===== config.mk =====
export PLATFORM = asap7
export DESIGN_NAME = afe_serial_arbiter
export DESIGN_NICKNAME = d
export VERILOG_FILES = /design/src/rtl/afe_serial_arbiter.sv
export SDC_FILE = /design/constraint.sdc
export NUM_CORES = 1
export LEC_CHECK = 0
export BUFFER_PORTS_ARGS = -buffer_cell BUFx2_ASAP7_75t_R
export CAP_MARGIN = 20
export CORE_UTILIZATION = 49
export CORNER = TC
export CTS_BUF_LIST = BUFx4_ASAP7_75t_R BUFx8_ASAP7_75t_R
export CTS_CLUSTER_SIZE = 20
export DETAILED_ROUTE_END_ITERATION = 10
export GPL_TIMING_DRIVEN = 0
export MAX_ROUTING_LAYER = M5
export PLACE_DENSITY = 0.79
export REMOVE_ABC_BUFFERS = 1
export SETUP_SLACK_MARGIN = 30.0
export SYNTH_ARGS = -nofsm -noshare
export SYNTH_HDL_FRONTEND = slang
export SYNTH_SLANG_ARGS = --single-unit

===== constraint.sdc =====
# times in ps, capacitances in fF
create_clock -name clk -period 290 [get_ports clk]
set_input_delay 58 -clock clk [delete_from_list [all_inputs] [get_ports clk]]
set_output_delay 58 -clock clk [all_outputs]
set_load 0.5 [all_outputs]

===== src/rtl/afe_serial_arbiter.sv =====
// afe_serial_arbiter: round-robin sharing of the AFE serial transaction engine between command sources.
// Optional wait-state watchdog is compiled in when AFE_ARB_TIMEOUT_EN is defined.
module afe_serial_arbiter #(
   parameter int NUM_REQ        = 3,
   parameter int CMD_WIDTH      = 20,
   parameter int TIMEOUT_CYCLES = 1023
) (
   input  logic                         clk,
   input  logic                         reset,
   input  logic [NUM_REQ-1:0]           req,
   input  logic [NUM_REQ*CMD_WIDTH-1:0] req_command,
   output logic [NUM_REQ-1:0]           grant,
   output logic [NUM_REQ-1:0]           ack,
   input  logic                         serial_ready,
   output logic [CMD_WIDTH-1:0]         afe_command,
   output logic                         start_transaction,
   output logic                         busy,
   output logic                         timeout_err
);

   localparam int IDX_W = $clog2(NUM_REQ);

   localparam logic [2:0] ST_IDLE      = 3'd0;
   localparam logic [2:0] ST_LAUNCH    = 3'd1;
   localparam logic [2:0] ST_WAIT_BUSY = 3'd2;
   localparam logic [2:0] ST_WAIT_DONE = 3'd3;
   localparam logic [2:0] ST_ACK       = 3'd4;

   localparam logic [IDX_W:0]       NUM_REQ_W = (IDX_W+1)'(NUM_REQ);
   localparam logic [IDX_W-1:0]     LAST_IDX  = IDX_W'(NUM_REQ - 1);
   localparam logic [NUM_REQ-1:0]   ONE       = NUM_REQ'(1);

   if (NUM_REQ < 2 || NUM_REQ > 8) begin : g_bad_num_req
      $error("afe_serial_arbiter: NUM_REQ must be in 2..8");
   end
   if (TIMEOUT_CYCLES < 1 || TIMEOUT_CYCLES > 65535) begin : g_bad_timeout
      $error("afe_serial_arbiter: TIMEOUT_CYCLES must be in 1..65535");
   end

   logic [2:0]           state;
   logic [IDX_W-1:0]     ptr;
   logic [IDX_W-1:0]     idx;
   logic [IDX_W-1:0]     win_idx;
   logic                 win_found;
   logic [IDX_W:0]       probe;
   logic [CMD_WIDTH-1:0] win_cmd;
   logic                 timeout_hit;

   // Scan upward from the pointer, wrapping, so the first set request after the last winner is served.
   always_comb begin
      win_found = 1'b0;
      win_idx   = '0;
      probe     = '0;
      for (int k = 0; k < NUM_REQ; k++) begin
         probe = {1'b0, ptr} + (IDX_W+1)'(k);
         if (probe >= NUM_REQ_W) begin
            probe = probe - NUM_REQ_W;
         end
         if (!win_found && req[probe[IDX_W-1:0]]) begin
            win_found = 1'b1;
            win_idx   = probe[IDX_W-1:0];
         end
      end
   end

   always_comb begin
      win_cmd = '0;
      for (int i = 0; i < NUM_REQ; i++) begin
         if (win_idx == IDX_W'(i)) begin
            win_cmd = req_command[i*CMD_WIDTH +: CMD_WIDTH];
         end
      end
   end

`ifdef AFE_ARB_TIMEOUT_EN
   localparam logic [15:0] TIMEOUT_LAST = 16'(TIMEOUT_CYCLES - 1);

   logic [15:0] wait_cnt;
   logic        in_wait;
   logic        wait_exit;

   assign in_wait     = (state == ST_WAIT_BUSY) || (state == ST_WAIT_DONE);
   assign wait_exit   = ((state == ST_WAIT_BUSY) && !serial_ready) ||
                        ((state == ST_WAIT_DONE) &&  serial_ready);
   assign timeout_hit = in_wait && !wait_exit && (wait_cnt == TIMEOUT_LAST);

   // The count restarts whenever a wait state is entered, so each wait phase gets the full budget.
   always_ff @(posedge clk) begin
      if (reset) begin
         wait_cnt    <= '0;
         timeout_err <= 1'b0;
      end else begin
         if (in_wait && !wait_exit) begin
            wait_cnt <= wait_cnt + 16'd1;
         end else begin
            wait_cnt <= '0;
         end
         if (timeout_hit) begin
            timeout_err <= 1'b1;
         end
      end
   end
`else
   assign timeout_hit = 1'b0;
   assign timeout_err = 1'b0;
`endif

   always_ff @(posedge clk) begin
      if (reset) begin
         state             <= ST_IDLE;
         ptr               <= '0;
         idx               <= '0;
         grant             <= '0;
         ack               <= '0;
         afe_command       <= '0;
         start_transaction <= 1'b0;
         busy              <= 1'b0;
      end else begin
         case (state)
            ST_IDLE: begin
               if (serial_ready && win_found) begin
                  state             <= ST_LAUNCH;
                  idx               <= win_idx;
                  grant             <= ONE << win_idx;
                  afe_command       <= win_cmd;
                  start_transaction <= 1'b1;
                  busy              <= 1'b1;
               end
            end
            ST_LAUNCH: begin
               start_transaction <= 1'b0;
               state             <= ST_WAIT_BUSY;
            end
            ST_WAIT_BUSY: begin
               if (!serial_ready) begin
                  state <= ST_WAIT_DONE;
               end else if (timeout_hit) begin
                  state <= ST_ACK;
                  ack   <= grant;
               end
            end
            ST_WAIT_DONE: begin
               if (serial_ready || timeout_hit) begin
                  state <= ST_ACK;
                  ack   <= grant;
               end
            end
            ST_ACK: begin
               state       <= ST_IDLE;
               ack         <= '0;
               grant       <= '0;
               afe_command <= '0;
               busy        <= 1'b0;
               ptr         <= (idx == LAST_IDX) ? '0 : idx + IDX_W'(1);
            end
            default: begin
               state             <= ST_IDLE;
               grant             <= '0;
               ack               <= '0;
               afe_command       <= '0;
               start_transaction <= 1'b0;
               busy              <= 1'b0;
            end
         endcase
      end
   end

   a_grant_onehot: assert property (@(posedge clk) disable iff (reset) $onehot0(grant));
   a_ack_onehot:   assert property (@(posedge clk) disable iff (reset) $onehot0(ack));
   a_start_pulse:  assert property (@(posedge clk) disable iff (reset)
                                    start_transaction |=> !start_transaction);

endmodule


# Word level (Yosys, flattened, before mapping)
# Index checks and enable logic that the tools add are counted.
# word_totals
reg_bits	35
in_bits	66
# classes
add_sub_neg	6
n_lt_le_gt_ge	6
n_eq_ne	10
shifts	1
mux	32
bitwise_logic	3
reduce_logical	15
# op_table
cell	n
20-bit two-way mux	4
20-bit one-hot mux with 2 select lines	1
3-bit two-way mux	5
2-bit two-way mux	7
3-bit one-hot mux with 2 select lines	2
3-bit one-hot mux with 4 select lines	1
2-bit by 3-bit less-than comparator with 1-bit output, second input constant	3
3-bit OR reduction	3
2-bit AND reduction	4
1-bit two-way mux	7
1-bit binary-select mux with 2-bit select	3
3-bit by 2-bit == test with 1-bit output, second input constant	2
3-bit by 2-bit greater-or-equal comparator with 1-bit output, second input constant	2
2-bit != test, second input constant	3
2-bit subtractor, second input constant	3
2-bit == test, second input constant	2
1-bit one-hot mux with 2 select lines	2
2-bit by 1-bit adder with 3-bit output, second input constant	1
2-bit by 2-bit adder with 3-bit output, second input constant	1
3-bit by 1-bit == test with 1-bit output, second input constant	1
3-bit == test, second input constant	1
1-bit logical AND	3
3-bit zero test	1
1-bit NOT	3
other kinds (7)	8

# Longest topological paths before layout
# Gate-level depths: netlist of the first run.
# logic_depth
depth_word	17
mapped_depth	7

# Least setup slack after synthesis of the first run
# OpenSTA, ideal clock, no wires.
# synth_path
path_kind	register -> register
start	register ptr[1]
end	register afe_command[0]
arrival_ps	241.4
required_ps	283.7
setup_slack_ps	42.3
path_stages_with_launch	7
path_buffers	1
period_less_slack_ps	247.7
path_cell_list	DFFHQNx1 INVx1 AND2x4 BUFx2 OA21x2 OR4x1 AO32x1
# synth_between
elab_chain_len	17
word_cells_on_any_way	38
# synth_lines
item	line	rtl
from (decl)	41	logic [IDX_W-1:0] ptr;
from (signal assigned)	154	ptr <= (idx == LAST_IDX) ? '0 : idx + IDX_W'(1);
branches (longest 17 deep; another with 2-bit by 1-bit adder with 3-bit output)	n/a	
to (signal assigned)	125	afe_command <= win_cmd;
to (decl)	15	output logic [CMD_WIDTH-1:0] afe_command,
# Parallel ways; which one is timed is not known. The select of a mux whose other input is x is not followed.
# A chain may end at the register's enable or synchronous reset.

# Final worst setup path of the first run
# layout_path
start	input port req[0]
end	register afe_command[1]
# layout_between
elab_chain_len	15
word_cells_on_any_way	27
# layout_lines
item	line	rtl
from (decl)	10	input logic [NUM_REQ-1:0] req,
1-bit binary-select mux with 2-bit select	59	if (!win_found && req[probe[IDX_W-1:0]]) begin
1-bit two-way mux (not written as such)	59	
1-bit two-way mux	59	
1-bit zero test	59	
1-bit logical AND	59	
1-bit two-way mux	59	
1-bit zero test	59	
1-bit logical AND	59	
2-bit two-way mux	59	
2-bit zero test	69	if (win_idx == IDX_W'(i)) begin
20-bit two-way mux (3 in series)	69	
20-bit two-way mux	121	if (serial_ready && win_found) begin
20-bit one-hot mux with 2 select lines	119	case (state)
# Several ways; a longest one is shown, not always the timed one. The select of a mux whose other input is x is not followed.

==> flow_metrics.tcl, run 1 <==
set metrics [dict create \
    drt_iter0_drc 81 \
    max_stage_delay_ps 72 \
    clockRootBuffer "BUFx4" \
    die_w_um 10.3 \
    grt_pass1_vias 2875 \
    slew_violations 0 \
    max_freq_ghz 3.96 \
    crit_type "in -> reg" \
    synth_cell_types 26 \
    run_status "complete, no violations" \
    yosysTopAreaCell "DFFHQNx1" \
    path_cells "BUFx2 > OR3x1 > AND4x2 > NOR2x2 > AO32x1" \
    worst-path-stages 5 \
    via_count 3090 \
    period_minus_slack_ps 252 \
    worstMarginPinSlew_ps 85.7 \
    crit_family "simple AND/OR/NAND/NOR gates" \
    cp.buffers_inverters 1 \
    ys_top_cells_by_area "DFFHQNx1, OA21x2, OA211x2, AO32x1, OR4x1" \
    slew_headroom_pct 73.2 \
    syn-cell-area_um2 33.7 \
    ys_seq_area_share_pct 30.3 \
    cap_violations 0 \
    layout-drive-gt1-share_pct 61.6 \
    rsz0062_at_grt "no" \
    finalPower_mw 0.355 \
    path_clk_slew_ps 25 \
    clock_path_buffers 2 \
    grt_use_total_pct 12.2 \
    start_kind "primary input" \
    start_util_pct 50.3 \
    vias_per_cell 7.05 \
    ys_ff_latch 35 \
    clock_skew_ps 3.31 \
    timing.final.crit_share_pct 87.0 \
    cp.required_ps 342 \
    num_rows 30 \
    area_delta_synth_final_pct 24.7 \
    r2r_setup_slack_ps 41 \
    yosysTopAreaCellShare_pct 30.3 \
    ir_drop_mv 2.77 \
    dr_wl_m3_um 387 \
    seq_area_um2 10.2 \
    hold_start "reset" \
    cp_slowest_cell "AND4x2" \
    dr.pass1.iters 4 \
    final_hold_viol_count 0 \
    wl_per_cell_um 1.93 \
    grt.overflow.total 0 \
    clk_latency_ps 56 \
    nets 443 \
    cts_sinks 35 \
    n_antenna_cell 0 \
    io_pins 95 \
    syn_area_per_cell_um2 0.115 \
    rr_endpoint "afe_command[1]" \
    setup_viol 0 \
    hold_buffers 0 \
    numPortBuffers 93 \
    place.gp.congestion 0.575 \
    wl_m2_um 317 \
    multi_input_area_um2 20.2 \
    powerDensity_nw_per_um2 8460 \
    wl_um 846 \
    ff2ff_path_depth 5 \
    nFillCells 396 \
    coreArea_um2 66.9 \
    yosysWarnings 1 \
    drc 0 \
    async_flop_share_pct 0 \
    ant_nets 0 \
    synth_cells 293 \
    grt_start_max_net_pins 24 \
    grt_pass1_wl_um 1320 \
    min_path_type "in -> reg" \
    cp_max_fo 21 \
    cts_tree "done" \
    startpoint "req[0]" \
    timing.critical_path.to_type "flop" \
    dieHeight_um 10.3 \
    ys.flop_type "DFFHQNx1" \
    min_to "grant[2]" \
    cellLeakagePower_nw 39.8 \
    wl_m4_um 97 \
    r2r_start "ptr[1]" \
    whs_path_depth 2 \
    cp_data_arrival_time_ps 304 \
    die-area_um2 106 \
    h-tree-depth 2 \
    hpwl_um 587 \
    numCtsBuffers 5 \
    tns_ps 0 \
]
what timing repair did:
action                     CTS  global route
resized for setup            5             4
pin swaps                    0             1
hold endpoints to repair     0             0
setup endpoints to repair   25            17
setup buffers                3             1
cloned                       1             3
flip-flops by register name, summed over array words and instances (netlist names):
name               cells
grant                  3
ack                    3
ptr                    2
afe_command           20
busy                   1
state                  3
idx                    2
start_transaction      1
final cells by class:
cell class | instances | area share [%]
Multi-Input combinational cell | 198 | 48.1
Clock inverter | 3 | 0.694
Tie cell | 1 | 0.104
Timing Repair Buffer | 97 | 17.0
Clock buffer | 5 | 1.21
Inverter | 39 | 4.27
Tap cell | 60 | 4.17
Sequential cell | 35 | 24.4
stage by stage:
stage	cells	instance area, um2	hold WS (ps)	util, %	worst slack (ps)
6_report	438	42.0	18.1	62.8	37.8
5_1_grt	438	42.0	17.2	62.8	30.5
3_3_place_gp	422	40.2	62.9	60.0	-101
4_1_cts	434	41.5	18.2	62.0	30.9
3_5_place_dp	422	40.2	63.4	60.0	-98.9
2_1_floorplan	269	31.6	52.7	-	-42.4
kinds of logic after synthesis:
family / synth area share, %
flops: 30.3
compound gates: 32.9
simple gates: 25.4
buf+inv: 11.3
other cells: 0.130
power by group:
part	internal, mW	total, mW	switching (mW)
sequential	0.158	0.163	0.00465
combinational	0.0559	0.0981	0.0422
clock	0.0374	0.0946	0.0573
total	0.251	0.355	0.104
cell usage after synthesis, types with 2 or more instances:
cell type,instances
AND3x1,4
AOI21x1,4
BUFx3,3
AO32x1,19
OR4x1,20
OA211x2,25
DFFHQNx1,35
OA33x2,2
AO21x1,5
AND2x2,23
OA21x2,44
INVx1,38
NAND2x1,7
OR2x2,21
BUFx2,19
OR3x1,7
NOR2x1,8
layout by cell type, fill, tap and decap left out, types with 2 or more instances in the layout:
cell type  netlist  layout
OA211x2         25      25
DFFHQNx1        35      33
NOR2x2           1       3
NAND2x1          7       7
BUFx3            3       3
OA33x2           2       2
INVx1           38      36
AO32x1          19      19
INVx3            0       2
OR3x1            7       7
DFFHQNx2         0       2
AND2x2          23      22
AND2x4           1       2
AND3x1           4       4
AO21x1           5       5
OA21x2          44      47
OR2x2           21      21
NOR2x1           8       7
BUFx4            0       5
OR4x1           20      20
BUFx2           19      93
AOI21x1          4       4
worst max path at each step:
stage	end	slack, ps
finish	afe_command[1]	38
global route	afe_command[2]	31
CTS	afe_command[15]	31
detailed placement	afe_command[19]	-99
global placement	afe_command[15]	-101
floorplan	afe_command[5]	-42
metal layers:
metal,part of all wire [%],global-route usage [%],vias to the layer above
M4,11,3.11,52
M1,-,-,1212
M6,0,-,0
M7,0,-,-
M2,37,21.2,1585
M5,5.1,3.27,0
M3,46,18.2,241
worst register-to-register path, stage delays in order (launching register included):
cell	delay (ps)
DFFHQNx2	71
INVx1	26
OA21x2	45
NOR2x2	32
OR4x1	43
AO32x1	30
No activity file was read; power rests on OpenSTA's default activity.
==> inputs of run 2 (changes only) <==
Settings changed: CORE_UTILIZATION 49 to 45, PLACE_DENSITY 0.79 to 0.74.
==> flow_metrics.tcl, run 2 (synthesis results as in run 1) <==
set metrics [dict create \
    ant_nets 0 \
    mostFrequentLayoutCells "BUFx2, OA21x2, INVx1, DFFHQNx1, OA211x2" \
    dpl_cell_area_um2 40.2 \
    wl_um 911 \
    vias_per_cell 6.88 \
    layout_setup_ws_ps 32.5 \
    ir_drop_mv 2.24 \
    multi_input_area_um2 20.4 \
    r2r_setup_slack_ps 33 \
    grt_pass1_wl_um 1340 \
    whs_ps 16.1 \
    numCtsBuffers 5 \
    finalPower_mw 0.363 \
    path_clk_slew_ps 27 \
    grt_start_max_net_pins 24 \
    cp_max_fo 8 \
    cellLeakagePower_nw 40.8 \
    place.gp.congestion 0.557 \
    area_delta_synth_final_pct 27.1 \
    nets 451 \
    whs_path_depth 2 \
    powerDensity_nw_per_um2 8470 \
    crit_type "reg -> reg" \
    cts_sinks 35 \
    period_minus_slack_ps 257 \
    nFillCells 459 \
    hold_start "reset" \
    cts_tree "done" \
    dr.pass1.iters 4 \
    largest_reg_flops 20 \
    ff2ff_path_depth 6 \
    seq_area_um2 10.2 \
    cp.buffers_inverters 2 \
    dp_slack_ps -102 \
    path_cells "INVx2 > OA21x2 > BUFx3 > OA211x2 > OA211x2 > OA21x2" \
    min_to "grant[2]" \
    hpwl_um 594 \
    min_path_type "in -> reg" \
    die-area_um2 113 \
    layout_commonest_cell "BUFx2" \
    setup_viol 0 \
    start_util_pct 46.9 \
    timing.final.crit_share_pct 88.8 \
    rsz0062_at_grt "no" \
    drc 0 \
    r2r_start "ptr[1]" \
    n_antenna_cell 0 \
    clock_skew_ps 4.25 \
    top_register "afe_command" \
    cp.required_ps 349 \
    worstMarginPinSlew_ps 141 \
    h-tree-depth 2 \
    tns_ps 0 \
    final_core_util_pct 59.6 \
    final_hold_viol_count 0 \
    slew_violations 0 \
    via_count 3080 \
    grt.overflow.total 0 \
    drt_iter0_drc 70 \
    coreArea_um2 71.9 \
    cp_data_arrival_time_ps 316 \
    cap_violations 0 \
    die_w_um 10.7 \
    clockRootBuffer "BUFx4" \
    slew_headroom_pct 56.1 \
    grt_pass1_vias 2935 \
    fin_area_um2 42.8 \
    layout-drive-gt1-share_pct 62.7 \
    max_freq_ghz 3.88 \
    clock_path_buffers 2 \
    crit_family "compound AO/OA/AOI/OAI gates" \
    cp_slowest_cell "DFFHQNx2" \
    place_inst 424 \
    io_pins 95 \
    numPortBuffers 93 \
    num_rows 31 \
    grt_use_total_pct 12.1 \
    max_stage_delay_ps 72 \
    run_status "complete, no violations" \
    start_kind "flop" \
    clk_latency_ps 58 \
    wl_per_cell_um 2.03 \
    dieHeight_um 10.7 \
    rr_endpoint "afe_command[7]" \
    timing.critical_path.to_type "flop" \
    fin_cells 448 \
    hold_buffers 0 \
]
-- run 2: worst max-delay path by stage --
stage,slack (ps),depth (start not counted),startpoint,end
after floorplan,-42,5,ptr[0],afe_command[5]
after global routing,29,6,ptr[1],afe_command[7]
after CTS,30,5,ptr[1],afe_command[18]
after detailed placement,-102,5,ptr[0],afe_command[19]
final,33,6,ptr[1],afe_command[7]
after global placement,-104,5,ptr[0],afe_command[14]
-- run 2: layout make-up --
cell class	instances	share of cell area, %
clock inverters	3	0.681
inverters	39	4.22
flip-flops and latches	35	23.9
repair buffers	104	18.1
well taps	62	4.22
clock buffers	5	1.19
multi-input cells	199	47.5
tie cells	1	0.102
-- run 2: repair_timing --
item,in CTS,in global routing
endpoints found under the setup margin,25,18
hold endpoints to repair,0,0
resized for setup,7,4
setup buffers,3,8
gates cloned,1,4
pin swaps,0,1
-- run 2: power breakdown --
group / total, mW / switching, mW / internal, mW
registers: 0.163 / 0.00468 / 0.158
clock network: 0.0972 / 0.0598 / 0.0374
logic: 0.103 / 0.0440 / 0.0587
total: 0.363 / 0.109 / 0.254
-- run 2: layer usage --
metal / vias up / global-route usage, % / wire, um
M7: - / - / 0
M6: 0 / - / 0
M5: 0 / 3.68 / 52
M4: 52 / 2.88 / 102
M3: 211 / 17.5 / 407
M2: 1588 / 21.3 / 349
M1: 1229 / - / -
==> inputs of run 3 (changes only) <==
Settings changed: CAP_MARGIN 20 to unset, CTS_BUF_LIST BUFx4_ASAP7_75t_R BUFx8_ASAP7_75t_R to unset.
==> flow_metrics.tcl, run 3 (synthesis results as in run 1) <==
set metrics [dict create \
    period_minus_slack_ps 256 \
    grt_pass1_vias 2935 \
    clockRootBuffer "BUFx2" \
    timing.final.crit_share_pct 88.4 \
    cp_max_fo 17 \
    multi_input_area_um2 19.8 \
    numPortBuffers 93 \
    ant_nets 0 \
    layout-drive-gt1-share_pct 61.4 \
    die-area_um2 113 \
    fin_cells 440 \
    cap_violations 0 \
    seq_area_um2 10.2 \
    io_pins 95 \
    cp_data_arrival_time_ps 311 \
    drc 0 \
    run_status "complete, no violations" \
    path_clk_slew_ps 42 \
    cp.required_ps 344 \
    vias_per_cell 6.87 \
    cts_sinks 35 \
    start_util_pct 46.9 \
    area_delta_synth_final_pct 23.9 \
    drt_iter0_drc 67 \
    dpl_cell_area_um2 40.2 \
    grt_use_total_pct 12.1 \
    rsz0062_at_grt "yes" \
    fin_area_um2 41.8 \
    crit_type "reg -> reg" \
    wl_m2_um 346 \
    top_register "afe_command" \
    dr_wl_m3_um 380 \
    timing.critical_path.to_type "flop" \
    place_inst 424 \
    start_kind "flop" \
    die_w_um 10.7 \
    nFillCells 446 \
    worstMarginPinSlew_ps 129 \
    slew_violations 0 \
    dr.pass1.iters 4 \
    whs_ps 15.6 \
    cellLeakagePower_nw 39.3 \
    via_count 3023 \
    wl_m4_um 90 \
    setup_viol 0 \
    layout_commonest_cell "BUFx2" \
    numCtsBuffers 5 \
    place.gp.congestion 0.557 \
    wl_um 869 \
    clock_path_buffers 2 \
    grt_pass1_wl_um 1350 \
    max_freq_ghz 3.90 \
    clk_latency_ps 56 \
    largest_reg_flops 20 \
    num_rows 31 \
    powerDensity_nw_per_um2 8230 \
    ir_drop_mv 2.06 \
    coreArea_um2 71.9 \
    h-tree-depth 2 \
    nets 443 \
    clock_skew_ps 5.89 \
    cts_tree "done" \
    wl_per_cell_um 1.98 \
    final_hold_viol_count 0 \
    dieHeight_um 10.7 \
    hold_buffers 0 \
    slew_headroom_pct 59.7 \
    grt_start_max_net_pins 24 \
    grt.overflow.total 0 \
    hpwl_um 594 \
    mostFrequentLayoutCells "BUFx2, OA21x2, INVx1, DFFHQNx1, OA211x2" \
    n_antenna_cell 0 \
    min_path_type "in -> reg" \
]
run 3: worst paths after layout:
check                                startpoint         endpoint  slack [ps]  depth (start not counted)
worst max-delay path                     ptr[1]  afe_command[16]          34                          5
worst min-delay path                      reset         grant[1]          16                          2
worst max register to register           ptr[1]  afe_command[16]          34                          5
worst min register to register  afe_command[18]  afe_command[18]          61                          2
run 3: critical path: stages, from the launching register on:
cell and delay (ps):
DFFHQNx2 78, INVx1 27, OA21x2 36, NOR2x2 36
OR4x1 46, AO32x1 30
run 3: final cells by class:
| cell class | instances | share of cell area, % |
|---|---|---|
| clock inverters | 3 | 0.698 |
| multi-input cells | 195 | 47.5 |
| repair buffers | 100 | 17.8 |
| well taps | 62 | 4.33 |
| inverters | 39 | 4.26 |
| tie cells | 1 | 0.105 |
| flip-flops and latches | 35 | 24.5 |
| clock buffers | 5 | 0.873 |
run 3: through the flow:
stage	TNS [ps]	power (mW)	utilization [%]	setup slack, ps
final	0	0.344	58.1	33.5
after global routing	0	0.354	58.1	25.1
after CTS	0	0.346	58.1	33.2
after detailed placement	-2388	0.265	56.0	-102
after global placement	-2441	0.264	56.0	-104
after floorplan	-935	0.229	-	-42.4
run 3: power by group:
group | leakage, nW | total [mW] | internal, mW | switching, mW
combinational | 30.7 | 0.0990 | 0.0569 | 0.0421
clock | 0.699 | 0.0826 | 0.0238 | 0.0588
sequential | 7.91 | 0.162 | 0.157 | 0.00462
run 3: layer usage:
metal,GRT usage (%),vias up,share of wire [%]
M7,-,-,0
M6,-,0,0
M5,3.45,0,5.9
M4,2.88,51,10
M3,17.6,193,44
M2,21.5,1572,40
M1,-,1207,-
run 3: repair_timing:
item                                    CTS  global route
endpoints found under the setup margin   25            15
endpoints found under the hold margin     0             0
cloned                                    1             0
pin swaps                                 1             0
setup buffers                             7             0
resized for setup                         6             0
